**config.mk**
```make
export PLATFORM = asap7
export DESIGN_NAME = vga_mem_arbiter
export DESIGN_NICKNAME = d
export VERILOG_FILES = /design/src/rtl/vga_pkg.sv /design/src/rtl/starve_counter.sv /design/src/rtl/vga_mem_arbiter.sv
export SDC_FILE = /design/constraint.sdc
export NUM_CORES = 1
export LEC_CHECK = 0
export BUFFER_PORTS_ARGS = -buffer_cell BUFx4_ASAP7_75t_R
export CAP_MARGIN = 0
export CORE_ASPECT_RATIO = 1.4
export CORE_MARGIN = 2
export CORE_UTILIZATION = 33
export CORNER = TC
export DETAILED_ROUTE_END_ITERATION = 8
export GPL_ROUTABILITY_DRIVEN = 0
export GPL_TIMING_DRIVEN = 1
export PLACE_DENSITY = 0.65
export SYNTH_ARGS = -nofsm -noshare
export SYNTH_HDL_FRONTEND = slang
export SYNTH_SLANG_ARGS = --single-unit
```
**constraint.sdc**
```tcl
# times in ps, capacitances in fF
create_clock -name clk -period 240 [get_ports clk]
set_input_delay 12 -clock clk [delete_from_list [all_inputs] [get_ports clk]]
set_output_delay 12 -clock clk [all_outputs]
set_load 5 [all_outputs]
```
**src/rtl/vga_pkg.sv**
```systemverilog
// Shared definitions for the VGA block: default frame-memory geometry and
// the arbiter state/grant encodings.
package vga_pkg;

    localparam int unsigned VgaAw = 16;
    localparam int unsigned VgaDw = 8;

    typedef enum logic [0:0] {
        Arb,
        CpuAck
    } arb_state_e;

    typedef enum logic [1:0] {
        OwnNone,
        OwnDisp,
        OwnCpu
    } grant_e;

    // Bits needed to hold 0..max inclusive.
    function automatic int unsigned cnt_width(input int unsigned max);
        return (max < 1) ? 1 : $clog2(max + 1);
    endfunction

endpackage

```
**src/rtl/starve_counter.sv**
```systemverilog
// Saturating counter of consecutive cycles a requester has been refused.
// Clear wins over increment.
module starve_counter
    import vga_pkg::*;
#(
    parameter int unsigned MAX = 64,
    localparam int unsigned W = cnt_width(MAX)
) (
    input  logic clk,
    input  logic reset,
    input  logic inc,
    input  logic clear,
    output logic at_max
);

    logic [W-1:0] cnt_q, cnt_d;

    assign at_max = (cnt_q == W'(MAX));

    always_comb begin
        cnt_d = cnt_q;
        if (clear) begin
            cnt_d = '0;
        end else if (inc && !at_max) begin
            cnt_d = cnt_q + W'(1);
        end
    end

    always_ff @(posedge clk or posedge reset) begin
        if (reset) begin
            cnt_q <= '0;
        end else begin
            cnt_q <= cnt_d;
        end
    end

endmodule

```
**src/rtl/vga_mem_arbiter.sv**
```systemverilog
// Single-port frame-memory arbiter: display reads take priority, the CPU is
// guaranteed a slot by a starvation counter and owns the bus during blanking.
module vga_mem_arbiter
    import vga_pkg::*;
#(
    parameter int unsigned AW         = VgaAw,
    parameter int unsigned DW         = VgaDw,
    parameter int unsigned STARVE_MAX = 64
) (
    input  logic          clk,
    input  logic          reset,
    input  logic          blank_b,
    input  logic          disp_req,
    input  logic [AW-1:0] disp_addr,
    output logic          disp_valid,
    output logic [DW-1:0] disp_data,
    output logic          disp_miss,
    input  logic          cpu_req,
    input  logic          cpu_we,
    input  logic [AW-1:0] cpu_addr,
    input  logic [DW-1:0] cpu_wdata,
    output logic          cpu_ack,
    output logic [DW-1:0] cpu_rdata,
    output logic [AW-1:0] mem_addr,
    output logic          mem_we,
    output logic [DW-1:0] mem_wdata,
    input  logic [DW-1:0] mem_rdata
);

    arb_state_e    state_q, state_d;
    grant_e        grant;
    logic          starve_at_max;
    logic          starve_inc;
    logic          starve_clr;

    logic          disp_valid_q;
    logic          disp_miss_q;
    logic          cpu_ack_q;
    logic          cpu_rd_q;
    logic [DW-1:0] disp_hold_q;
    logic [DW-1:0] cpu_hold_q;

    always_comb begin
        state_d = state_q;
        grant   = OwnNone;
        unique case (state_q)
            Arb: begin
                if (cpu_req && (starve_at_max || !blank_b)) begin
                    grant = OwnCpu;
                end else if (disp_req) begin
                    grant = OwnDisp;
                end else if (cpu_req) begin
                    grant = OwnCpu;
                end
                if (grant == OwnCpu) begin
                    state_d = CpuAck;
                end
            end
            // The CPU request is still up here (ack not yet seen by the CPU).
            CpuAck: begin
                if (disp_req) begin
                    grant = OwnDisp;
                end
                state_d = Arb;
            end
            default: state_d = Arb;
        endcase
    end

    assign starve_inc = (state_q == Arb) && cpu_req && (grant != OwnCpu);
    assign starve_clr = (grant == OwnCpu) || !cpu_req;

    starve_counter #(
        .MAX (STARVE_MAX)
    ) u_starve (
        .clk    (clk),
        .reset  (reset),
        .inc    (starve_inc),
        .clear  (starve_clr),
        .at_max (starve_at_max)
    );

    always_comb begin
        mem_addr  = '0;
        mem_we    = 1'b0;
        mem_wdata = '0;
        unique case (grant)
            OwnDisp: begin
                mem_addr = disp_addr;
            end
            OwnCpu: begin
                mem_addr  = cpu_addr;
                mem_we    = cpu_we;
                mem_wdata = cpu_wdata;
            end
            default: ;
        endcase
    end

    always_ff @(posedge clk or posedge reset) begin
        if (reset) begin
            state_q      <= Arb;
            disp_valid_q <= 1'b0;
            disp_miss_q  <= 1'b0;
            cpu_ack_q    <= 1'b0;
            cpu_rd_q     <= 1'b0;
            disp_hold_q  <= '0;
            cpu_hold_q   <= '0;
        end else begin
            state_q      <= state_d;
            disp_valid_q <= (grant == OwnDisp);
            disp_miss_q  <= disp_req && (grant != OwnDisp);
            cpu_ack_q    <= (grant == OwnCpu);
            cpu_rd_q     <= (grant == OwnCpu) && !cpu_we;
            if (disp_valid_q) begin
                disp_hold_q <= mem_rdata;
            end
            if (cpu_rd_q) begin
                cpu_hold_q <= mem_rdata;
            end
        end
    end

    // Memory data arrives in the return cycle, so it is steered straight out
    // then and held in the local register afterwards.
    assign disp_valid = disp_valid_q;
    assign disp_miss  = disp_miss_q;
    assign disp_data  = disp_valid_q ? mem_rdata : disp_hold_q;
    assign cpu_ack    = cpu_ack_q;
    assign cpu_rdata  = cpu_rd_q ? mem_rdata : cpu_hold_q;

endmodule

```
=== Word-level counts from Yosys, hierarchy flattened ===
Cells that the tools add are included.

* Add/sub/neg operators: 1
* Equal/unequal tests: 6
* Mux-type cells: 15
* Bitwise gates (word level): 1
* Reductions and logical operators: 13

{| class="wikitable"
|+ Operators with widths
! cell !! count
|-
| one-hot mux 16 bit (2 select lines) || 1
|-
| 2-to-1 mux 8 bit || 3
|-
| 2-to-1 mux 7 bit || 2
|-
| 2-to-1 mux 2 bit || 4
|-
| adder 7 x 1 -> 7 bit (second input constant) || 1
|-
| == test 7 bit (second input constant) || 1
|-
| logical AND 1 bit || 6
|-
| == test 2 bit (second input constant) || 2
|-
| zero test 1 bit || 4
|-
| one-hot mux 2 bit (2 select lines) || 1
|-
| 2-to-1 mux 1 bit || 3
|-
| == test 2 x 1 -> 1 bit (second input constant) || 1
|-
| logical OR 1 bit || 2
|-
| inequality test 2 x 1 -> 1 bit (second input constant) || 1
|-
| inequality test 2 bit (second input constant) || 1
|-
| one-hot mux 1 bit (2 select lines) || 1
|-
| nonzero test 2 bit || 1
|-
| inverter 1 bit || 1
|}

* Flip-flop bits (word level): 28
* Input port bits: 54
* Output and inout port bits: 44
* Logic and storage cells: 44

=== Depth between registers and ports, before layout ===
Gate-level depths: netlist of the first run.

* Depth in word-level cells: 11
* Depth in mapped cells: 6
* Depth with buffers taken out: 4

=== By module ===
Synthesis of the first run repeated with hierarchy kept, for this count alone.

* Cell total of the unflattened synthesis: 138
* Area total of the unflattened synthesis: 20.908 um^2

{| class="wikitable"
|+ By module, submodules not included
! module !! instances !! cells each !! area each (um^2) !! sequential area each (um^2)
|-
| vga_mem_arbiter || 1 || 103 || 15.586 || 7.582
|-
| starve_counter || 1 || 35 || 5.322 || 2.654
|}

=== Least setup slack after synthesis of the first run ===
Ideal clock, no wire load.

* Path type: register to output
* Start point: register u_starve.cnt_q[1]
* End point: output mem_wdata[0]
* Arrival: 247.3 ps
* Required time: 228.0 ps
* Slack: -19.3 ps
* Cell stages (with the launch flop): 7
* Path buffers: 2
* Cells stage by stage: DFFASRHQNx1 > AND4x1 > AND4x2 > OR2x2 > BUFx6f > BUFx12f > AND3x2

* Cells in the longest elaborated chain, start to end: 8

{| class="wikitable"
|+ RTL lines
! element !! RTL line !! RTL
|-
| start: declaration || starve_counter.sv:16 || <nowiki>logic [W-1:0] cnt_q, cnt_d;</nowiki>
|-
| start signal: assignment || starve_counter.sv:33 || <nowiki>cnt_q <= cnt_d;</nowiki>
|-
| == test 7 bit || starve_counter.sv:18 || <nowiki>assign at_max = (cnt_q == W'(MAX));</nowiki>
|-
| logical OR 1 bit || vga_mem_arbiter.sv:48 || <nowiki>if (cpu_req && (starve_at_max || !blank_b)) begin</nowiki>
|-
| logical AND 1 bit || vga_mem_arbiter.sv:48 ||
|-
| 2-to-1 mux 2 bit || vga_mem_arbiter.sv:48 ||
|-
| 2-to-1 mux 2 bit || vga_mem_arbiter.sv:46 || <nowiki>unique case (state_q)</nowiki>
|-
| one-hot mux 2 bit (2 select lines) || vga_mem_arbiter.sv:46 ||
|-
| == test 2 bit || vga_mem_arbiter.sv:87 || <nowiki>unique case (grant)</nowiki>
|-
| 2-to-1 mux 8 bit || vga_mem_arbiter.sv:87 ||
|-
| end: declaration || vga_mem_arbiter.sv:26 || <nowiki>output logic [DW-1:0] mem_wdata,</nowiki>
|}

Every way passes these cells. The select of a mux whose other input is x is not followed.

=== Worst setup path in the final report of the first run ===
* Start point: register u_starve.cnt_q[2]
* End point: output mem_addr[4]

* Cells in the longest elaborated chain, start to end: 8
* Elaborated cells on any way between the ends: 9
* Classes of those cells: eq/ne: 3; mux: 4; reduce/logical: 2

{| class="wikitable"
|+ RTL lines
! element !! RTL line !! RTL
|-
| == test 7 bit * || starve_counter.sv:18 ||
|-
| logical OR 1 bit * || vga_mem_arbiter.sv:48 ||
|-
| logical AND 1 bit * || vga_mem_arbiter.sv:48 ||
|-
| 2-to-1 mux 2 bit * || vga_mem_arbiter.sv:48 ||
|-
| 2-to-1 mux 2 bit * || vga_mem_arbiter.sv:46 ||
|-
| one-hot mux 2 bit (2 select lines) * || vga_mem_arbiter.sv:46 ||
|-
| == test 2 bit / == test 2 x 1 -> 1 bit (equally long branches) || vga_mem_arbiter.sv:87 ||
|-
| one-hot mux 16 bit (2 select lines) * || vga_mem_arbiter.sv:87 ||
|-
| end: declaration || vga_mem_arbiter.sv:24 || <nowiki>output logic [AW-1:0] mem_addr,</nowiki>
|}

Every way passes the cells marked *; elsewhere a longest branch is shown, timed or not. The select of a mux whose other input is x is not followed.

==> run summary, run 1 <==
endpoint kind of the worst setup timing path: output pin
initial cell density of the core: 0.3478
type of origin of the critical path: flop
syn avg cell area: 0.1574 sq um
number of synthesized register bits: 27
number of buffers and inverters on the critical path: 2
Netlist cell types: 26
Synth Warn #: 1
final number of max-transition violations: 0
gr usage total: 0.05756
share of synthesized area occupied by flip-flops and latches: 0.4711
post-route cell area: 41.45 sq um
combined area of all synthesized cells: 21.72 sq um
placed cell areas: 36.17 sq um
final critical-path share of the clock period: 1.356
failing checks: negative setup slack
CP top delay family: simple AND/OR/NAND/NOR gates
number of diodes added for antenna fixing: 0
violation count after the first detailed-routing iteration: 21
clock sink count: 27
CP peak stage delay: 71 ps
Syn Inst Count: 138
placeable core area: 62.46 sq um
Crit path depth: 6
hold depth: 4
worst-case vdd ir drop: 2.561 mV
sum of net half-perimeters after detailed placement: 576.4 microns
CTS tree: built
final setup vio count: 25
total power density per cell area: 9549 mW/mm^2
cell types with the largest area share after synthesis: DFFASRHQNx1_ASAP7_75t_R 47%, OAI21x1_ASAP7_75t_R 11%, NAND2x1_ASAP7_75t_R 6.8%
DIE HEIGHT: 13.60 microns
final routed wirelength across all metal layers: 739 microns
proportion of register bits with asynchronous set or reset after synthesis: 1.000
setup skew after layout: 5.203 ps
RSZ-0062 raised after global routing: yes
chip width: 10.86 microns
Arr. time, crit path: 313 ps
row count: 34
post-synthesis to final-layout area growth: 90.81%
worst-margin pin slew: 81.36 ps
worst-case reg-to-reg path depth: 5
Comb power frac: 0.514
type of the worst min-delay path: in -> reg
post-route antenna net violation count: 0
startpoint of the most critical hold path: cpu_req
leftover overflow at the end of global routing: 0
pin count of the biggest net entering global routing: 28
post-DR wirelength/cell: 1.945 microns
total DRC errors in the routed layout: 0
most frequent cell after synthesis: DFFASRHQNx1_ASAP7_75t_R
number of H-tree branching levels: 1
Worst-path clk slew: 45 ps
critical path start-end classification: reg -> out
switching part of the total power: 0.3724
critical-path cell list: AND4x1, AND4x2, OAI22x1, BUFx3, AO32x2, BUFx6f
fraction of final layout cells sized beyond drive strength 1: 0.6442
register-to-register setup slack: 0.1 ps
clock latency reported for the late side of the worst-skew pair: 52 ps
number of vias in the routed layout: 2,125
CTS root buf: BUFx2_ASAP7_75t_R
# port buffers: 97
drt pass-1 iters: 2
Boundary Pins: 98
primary flip-flop cell chosen by synthesis mapping: DFFASRHQNx1_ASAP7_75t_R
Req. time, crit path: 228 ps
global-route wire length before repair: 1084 microns
post-route worst hold slack: 6.276 ps
area enclosed by the die boundary: 147.7 sq um
FF-to-FF Start: u_starve.cnt_q[2]
leakage power figure: 37.99 nW
result of the run: finished, violations left
Clock Power Share: 0.177
detail-routed via count per cell: 5.592
final hold viol count: 0
fraction of power consumed by sequential logic: 0.309
number of global-route vias before repair: 2,001
clock period minus worst slack: 325.4 ps
number of buffers inserted during clock tree synthesis: 3
worst-case hold path end point: u_starve.cnt_q[0]
Layout Nets: 367
reported max-cap violation count: 0
internal power: 0.2484 mW
clock tree buffer depth: 2
slack of the critical path: -85.43 ps
Slew Limit Headroom: 0.7458
largest fanout of any net on the critical path: 8
power dissipated by switching net loads: 0.1474 mW
slowest CP cell: DFFASRHQNx1_ASAP7_75t_R
highest clock rate: 3073 MHz
area fraction of the dominant cell type after synthesis: 0.4711
Post-synth top cells: 27 x DFFASRHQNx1_ASAP7_75t_R, 20 x OAI21x1_ASAP7_75t_R, 17 x NAND2x1_ASAP7_75t_R
worst r2r dst: cpu_rd_q
most area-hungry cell type in the Yosys netlist: DFFASRHQNx1_ASAP7_75t_R
-- power groups by stage --
stage	Clock (mW)	Sequential (mW)	Combinational, mW
2_1_floorplan	0	0.126	0.102
4_1_cts	0.0711	0.122	0.200
5_1_grt	0.0740	0.123	0.211
3_3_place_gp	0	0.126	0.176
3_5_place_dp	0	0.126	0.177
6_report	0.0699	0.122	0.204
-- through the flow --
| step | worst slack (ps) | instances | total power [mW] | utilization | TNS [ps] |
|---|---|---|---|---|---|
| floorplan | -16.44 | 164 | 0.2274 | - | -259.3 |
| global placement | -35.86 | 336 | 0.3019 | 0.5791 | -702.5 |
| detailed placement | -36.96 | 336 | 0.3030 | 0.5791 | -706.9 |
| CTS | -85.34 | 369 | 0.3937 | 0.6473 | -1917 |
| global route | -97.28 | 380 | 0.4080 | 0.6636 | -2187 |
| finish | -85.43 | 380 | 0.3958 | 0.6636 | -1915 |
-- cells by family (layout without fill, tap and decap cells) --
family / Yosys count / in the layout / synth area share
simple gates: 44 / 44 / 0.1893
xor+xnor: 3 / 3 / 0.02215
compound gates: 43 / 43 / 0.2389
buf+inv: 20 / 168 / 0.07651
flops: 27 / 27 / 0.4711
other cells: 1 / 27 / 0.002013
-- worst max path at each step --
| stage | start | end | slack (ps) |
|---|---|---|---|
| after detailed placement | u_starve.cnt_q[2] | mem_addr[14] | -37 |
| after floorplan | u_starve.cnt_q[0] | mem_addr[10] | -16 |
| after CTS | u_starve.cnt_q[2] | mem_addr[4] | -85 |
| final | u_starve.cnt_q[2] | mem_addr[4] | -85 |
| after global routing | u_starve.cnt_q[2] | mem_addr[3] | -97 |
| after global placement | u_starve.cnt_q[2] | mem_addr[9] | -36 |
-- tightest hold or removal path: cells and delay by family --
kind,cells,cell delay [ps]
buffers and inverters,2,41
AND/OR/NAND/NOR,1,20
AO/OA/AOI/OAI,1,7
-- layout make-up --
type / count / area [sq um]
clock buffer: 4 / 0.4228
multi-input combinational: 90 / 10.98
tap: 68 / 1.983
sequential: 27 / 10.24
tie: 27 / 1.181
inverter: 11 / 0.5103
fill: 337 / 21.01
timing repair buffer: 153 / 16.14
-- state kept, by name (all words and copies together), names as in the netlist --
register / count
cpu_ack: 1
disp_miss: 1
disp_valid: 1
disp_hold_q: 8
cpu_hold_q: 8
cpu_rd_q: 1
u_starve.cnt_q: 7
-- cells in the final DEF, fill, tap and decap left out, types with 3 or more instances in the layout --
master,count
BUFx6f_ASAP7_75t_R,31
INVx1_ASAP7_75t_R,9
AO32x2_ASAP7_75t_R,16
AND2x2_ASAP7_75t_R,4
BUFx3_ASAP7_75t_R,19
NAND2x1_ASAP7_75t_R,17
OAI21x1_ASAP7_75t_R,20
TIEHIx1_ASAP7_75t_R,27
BUFx4_ASAP7_75t_R,67
BUFx2_ASAP7_75t_R,31
OR3x1_ASAP7_75t_R,3
BUFx4f_ASAP7_75t_R,7
DFFASRHQNx1_ASAP7_75t_R,27
AND3x4_ASAP7_75t_R,9
-- timing repair --
action / CTS / global route
hold buffers: 23 / 5
setup buffers: 3 / 4
hold endpoints to repair: 45 / 5
gates resized for setup: 67 / 11
setup endpoints to repair: 43 / 45
pin swaps: 7 / 7
cloned: 3 / 3
-- routing by layer --
| metal | wire (microns) | GRT usage |
|---|---|---|
| M7 | 0 | 0 |
| M2 | 222 | 0.08739 |
| M6 | 0 | 0 |
| M3 | 318 | 0.1058 |
| M4 | 172 | 0.07481 |
| M5 | 25 | 0.01905 |
No activity file was read; power rests on OpenSTA's default activity.
==> inputs of run 2 (changes only) <==
--- a/config.mk
+++ b/config.mk
@@ -15,6 +15,7 @@
 export GPL_ROUTABILITY_DRIVEN = 0
 export GPL_TIMING_DRIVEN = 1
 export PLACE_DENSITY = 0.65
+export SKIP_CTS_REPAIR_TIMING = 1
 export SYNTH_ARGS = -nofsm -noshare
 export SYNTH_HDL_FRONTEND = slang
 export SYNTH_SLANG_ARGS = --single-unit
==> run summary, run 2 (synthesis gave the netlist of run 1 again) <==
highest clock rate: 3074 MHz
post-route worst hold slack: 7.165 ps
commonest non-fill, non-tap cell in the layout: BUFx4_ASAP7_75t_R
clock period minus worst slack: 325.4 ps
final critical-path share of the clock period: 1.356
type of the worst min-delay path: in -> async
Worst-path clk slew: 45 ps
number of global-route vias before repair: 1,897
fraction of final layout cells sized beyond drive strength 1: 0.6645
drt pass-1 iters: 2
# port buffers: 97
row count: 34
internal power: 0.2487 mW
Slew Limit Headroom: 0.7462
CP peak stage delay: 71 ps
Arr. time, crit path: 313 ps
Req. time, crit path: 228 ps
clock latency reported for the late side of the worst-skew pair: 51 ps
chip width: 10.86 microns
area enclosed by the die boundary: 147.7 sq um
worst-case vdd ir drop: 2.540 mV
type of origin of the critical path: flop
pin count of the biggest net entering global routing: 28
leftover overflow at the end of global routing: 0
final hold viol count: 0
register-to-register setup slack: -0.5 ps
fillers: 336
Comb power frac: 0.517
slack of the critical path: -85.35 ps
clock sink count: 27
switching part of the total power: 0.3743
clock tree buffer depth: 2
final number of max-transition violations: 0
fraction of power consumed by sequential logic: 0.308
post-synthesis to final-layout area growth: 91.81%
total DRC errors in the routed layout: 0
most used cells in the layout excluding fill and tap cells: 68 x BUFx4_ASAP7_75t_R, 30 x BUFx6f_ASAP7_75t_R, 27 x DFFASRHQNx1_ASAP7_75t_R, 27 x TIEHIx1_ASAP7_75t_R, 25 x BUFx2_ASAP7_75t_R
critical-path cell list: AND4x1, AND4x2, OAI22x1, BUFx3, AO32x2, BUFx6f
global-route wire length before repair: 1003 microns
result of the run: finished, violations left
sum of negative setup slack: -1920 ps
number of H-tree branching levels: 1
number of vias in the routed layout: 2,108
placeable core area: 62.46 sq um
failing checks: negative setup slack
sum of net half-perimeters after detailed placement: 576.4 microns
CTS tree: built
CTS root buf: BUFx2_ASAP7_75t_R
worst-margin pin slew: 81.23 ps
gr usage total: 0.05353
leakage power figure: 38.53 nW
post-DR wirelength/cell: 1.979 microns
violation count after the first detailed-routing iteration: 19
initial cell density of the core: 0.3478
slowest CP cell: DFFASRHQNx1_ASAP7_75t_R
Design Power: 0.3975 mW
post-placement worst setup slack: -36.96 ps
detail-routed via count per cell: 5.621
setup skew after layout: 4.492 ps
number of diodes added for antenna fixing: 0
largest fanout of any net on the critical path: 8
DIE HEIGHT: 13.60 microns
number of buffers inserted during clock tree synthesis: 3
final setup vio count: 26
post-layout utilization of the core: 0.6671
Boundary Pins: 98
RSZ-0062 raised after global routing: yes
worst-case reg-to-reg path depth: 5
Clock Power Share: 0.175
FF-to-FF Start: u_starve.cnt_q[2]
reported max-cap violation count: 0
endpoint kind of the worst setup timing path: output pin
power dissipated by switching net loads: 0.1488 mW
final routed wirelength across all metal layers: 742 microns
total power density per cell area: 9539 mW/mm^2
Layout Nets: 362
worst r2r dst: cpu_rd_q
biggest registers after layout: cpu_hold_q x8, disp_hold_q x8, u_starve.cnt_q x7
post-route antenna net violation count: 0
critical path start-end classification: reg -> out
==> run 2: cell type report <==
class                      instances  area [sq um]  area share
inverter                          11        0.5103     0.01225
tie                               27         1.181     0.02834
timing repair buffer             148         15.89      0.3814
multi-input combinational         90         11.45      0.2747
sequential                        27         10.24      0.2456
tap                               68         1.983     0.04759
clock buffer                       4        0.4228     0.01015
==> run 2: per-stage QoR <==
| step | instance area [sq um] | cells |
|---|---|---|
| final | 41.67 | 375 |
| after detailed placement | 36.17 | 336 |
| after global placement | 36.17 | 336 |
| after CTS | 36.60 | 340 |
| after global routing | 41.67 | 375 |
| after floorplan | 23.95 | 164 |
==> run 2: worst max-delay path by stage <==
stage	start	slack (ps)	endpoint	cells after the start
floorplan	u_starve.cnt_q[0]	-16	mem_addr[10]	6
global placement	u_starve.cnt_q[2]	-36	mem_addr[9]	5
detailed placement	u_starve.cnt_q[2]	-37	mem_addr[14]	5
CTS	u_starve.cnt_q[2]	-104	mem_addr[14]	5
global route	u_starve.cnt_q[2]	-95	mem_addr[0]	6
finish	u_starve.cnt_q[2]	-85	mem_addr[4]	6
==> run 2: power by group through the flow <==
stage          Combinational [mW]  Clock (mW)  Sequential [mW]
5_1_grt                     0.213      0.0740            0.123
2_1_floorplan               0.102           0            0.126
3_5_place_dp                0.177           0            0.126
6_report                    0.205      0.0697            0.122
3_3_place_gp                0.176           0            0.126
4_1_cts                     0.177      0.0711            0.122
==> run 2: worst max-delay path: cells and delay by family, from the launching register on <==
family                 cells  cell delay (ps)
buffers and inverters      2               50
DFF                        1               71
AOI/OAI and AO/OA          2               61
and+or+nand+nor            2               77
==> run 2: per-layer routing <==
layer / wire [microns] / track usage / share of wire
M6: 0 / 0 / 0
M2: 218 / 0.07822 / 0.29
M5: 26 / 0.02270 / 0.035
M7: 0 / 0 / 0
M3: 322 / 0.09061 / 0.43
M4: 175 / 0.07827 / 0.24
==> inputs of run 3 (changes only) <==
--- a/config.mk
+++ b/config.mk
@@ -9,12 +9,12 @@
 export CAP_MARGIN = 0
 export CORE_ASPECT_RATIO = 1.4
 export CORE_MARGIN = 2
-export CORE_UTILIZATION = 33
+export CORE_UTILIZATION = 41
 export CORNER = TC
 export DETAILED_ROUTE_END_ITERATION = 8
 export GPL_ROUTABILITY_DRIVEN = 0
 export GPL_TIMING_DRIVEN = 1
-export PLACE_DENSITY = 0.65
+export PLACE_DENSITY = 0.78
 export SKIP_CTS_REPAIR_TIMING = 1
 export SYNTH_ARGS = -nofsm -noshare
 export SYNTH_HDL_FRONTEND = slang
==> run summary, run 3 (synthesis gave the netlist of run 1 again) <==
sum of net half-perimeters after detailed placement: 577.3 microns
CTS root buf: BUFx2_ASAP7_75t_R
area enclosed by the die boundary: 128.0 sq um
number of vias in the routed layout: 2,115
number of placed instances with taps included: 328
total DRC errors in the routed layout: 0
Slew Limit Headroom: 0.7361
type of the worst min-delay path: in -> reg
clock sink count: 27
RSZ-0062 raised after global routing: yes
endpoint kind of the worst setup timing path: output pin
switching part of the total power: 0.3714
fraction of final layout cells sized beyond drive strength 1: 0.6382
most used cells in the layout excluding fill and tap cells: 64 x BUFx4_ASAP7_75t_R, 34 x BUFx6f_ASAP7_75t_R, 27 x DFFASRHQNx1_ASAP7_75t_R, 27 x TIEHIx1_ASAP7_75t_R, 23 x BUFx2_ASAP7_75t_R
fraction of power consumed by sequential logic: 0.308
global-route wire length before repair: 1006 microns
final routed wirelength across all metal layers: 766 microns
hold depth: 4
violation count after the first detailed-routing iteration: 36
# port buffers: 97
M2 routed wirelength after detailed routing: 208 microns
Clock Power Share: 0.172
failing checks: negative setup slack
leakage power figure: 38.41 nW
final number of max-transition violations: 0
detail-routed via count per cell: 5.779
largest fanout of any net on the critical path: 8
fillers: 223
register-to-register setup slack: -15 ps
Worst-path clk slew: 44 ps
gr usage total: 0.06256
Boundary Pins: 98
internal power: 0.2499 mW
drt pass-1 iters: 3
biggest registers after layout: cpu_hold_q x8, disp_hold_q x8, u_starve.cnt_q x7
slack of the critical path: -79.98 ps
final hold viol count: 0
clock latency reported for the late side of the worst-skew pair: 51 ps
number of buffers inserted during clock tree synthesis: 3
worst-case vdd ir drop: 2.673 mV
amount of wire on M3 after detailed routing: 347 microns
post-route antenna net violation count: 0
critical path start-end classification: reg -> out
initial cell density of the core: 0.4291
highest clock rate: 3125 MHz
CTS tree: built
power dissipated by switching net loads: 0.1477 mW
Req. time, crit path: 228 ps
Comb power frac: 0.520
worst-margin pin slew: 84.45 ps
number of H-tree branching levels: 1
worst-case reg-to-reg path depth: 6
reported max-cap violation count: 0
Arr. time, crit path: 308 ps
DIE HEIGHT: 12.61 microns
amount of wire on M4 after detailed routing: 184 microns
post-synthesis to final-layout area growth: 90.07%
clock tree buffer depth: 2
final critical-path share of the clock period: 1.333
Layout Nets: 359
final setup vio count: 27
total power density per cell area: 9630 mW/mm^2
post-DR wirelength/cell: 2.093 microns
row count: 31
result of the run: finished, violations left
leftover overflow at the end of global routing: 0
pin count of the biggest net entering global routing: 28
commonest non-fill, non-tap cell in the layout: BUFx4_ASAP7_75t_R
number of global-route vias before repair: 1,976
clock period minus worst slack: 320.0 ps
post-route worst hold slack: 2.184 ps
non-filler instance count after layout: 366
type of origin of the critical path: flop
placeable core area: 50.62 sq um
setup skew after layout: 4.763 ps
number of diodes added for antenna fixing: 0
chip width: 10.15 microns
## run 3: cell types whose count changed in the layout (fill, tap and decap cells not counted)
| cell | delta |
|---|---|
| BUFx4f_ASAP7_75t_R | +3 |
| NAND2x2_ASAP7_75t_R | -7 |
| BUFx12f_ASAP7_75t_R | +1 |
| BUFx6f_ASAP7_75t_R | +4 |
| BUFx4_ASAP7_75t_R | -4 |
| BUFx2_ASAP7_75t_R | -2 |
| BUFx3_ASAP7_75t_R | -5 |
| NAND2x1_ASAP7_75t_R | +7 |
## run 3: routing by layer
metal  GRT usage  share of wire  up-vias
M1             -              -      800
M3        0.1067           0.45      187
M4       0.09103           0.24       35
M7             0              0        -
M2       0.09729           0.27     1093
M5       0.02120          0.033        0
M6             0              0        0
## run 3: final cells by class
cell class | instances | area [sq um] | area share
well taps | 62 | 1.808 | 0.04379
inverters | 11 | 0.5103 | 0.01236
tie cells | 27 | 1.181 | 0.02860
clock buffers | 4 | 0.4228 | 0.01024
flip-flops and latches | 27 | 10.24 | 0.2479
repair buffers | 145 | 16.10 | 0.3898
multi-input cells | 90 | 11.04 | 0.2673
## run 3: critical path: stages, from the launching register on
cell and delay [ps]:
DFFASRHQNx1_ASAP7_75t_R 69, AND4x1_ASAP7_75t_R 33, AND4x2_ASAP7_75t_R 42, OAI22x1_ASAP7_75t_R 22, BUFx3_ASAP7_75t_R 30, AO32x2_ASAP7_75t_R 40, BUFx6f_ASAP7_75t_R 21
## run 3: final timing paths
kind | endpoint | start
hold reg to reg | cpu_hold_q[1] | cpu_hold_q[1]
setup reg to reg | cpu_rd_q | u_starve.cnt_q[2]
setup / recovery | mem_addr[0] | u_starve.cnt_q[1]
min in group asynchronous | u_starve.cnt_q[6] | reset
hold / removal | disp_hold_q[6] | mem_rdata[6]
max in group asynchronous | cpu_hold_q[0] | reset
## run 3: power by group through the flow
stage / Sequential [mW] / Combinational (mW) / Clock, mW
2_1_floorplan: 0.126 / 0.102 / 0
3_3_place_gp: 0.125 / 0.176 / 0
3_5_place_dp: 0.126 / 0.177 / 0
4_1_cts: 0.122 / 0.178 / 0.0698
5_1_grt: 0.123 / 0.214 / 0.0736
6_report: 0.122 / 0.207 / 0.0686
## run 3: stage by stage
step	worst slack (ps)	total power, mW	setup TNS [ps]	cell area, sq um	util
6_report	-79.98	0.3976	-1842	41.29	0.8157
5_1_grt	-90.00	0.4104	-2104	41.29	0.8157
4_1_cts	-98.95	0.3697	-2476	36.36	0.7183
3_5_place_dp	-34.29	0.3034	-660.5	35.94	0.7100
3_3_place_gp	-30.52	0.3018	-590.0	35.94	0.7100
2_1_floorplan	-16.44	0.2274	-259.3	23.95	-
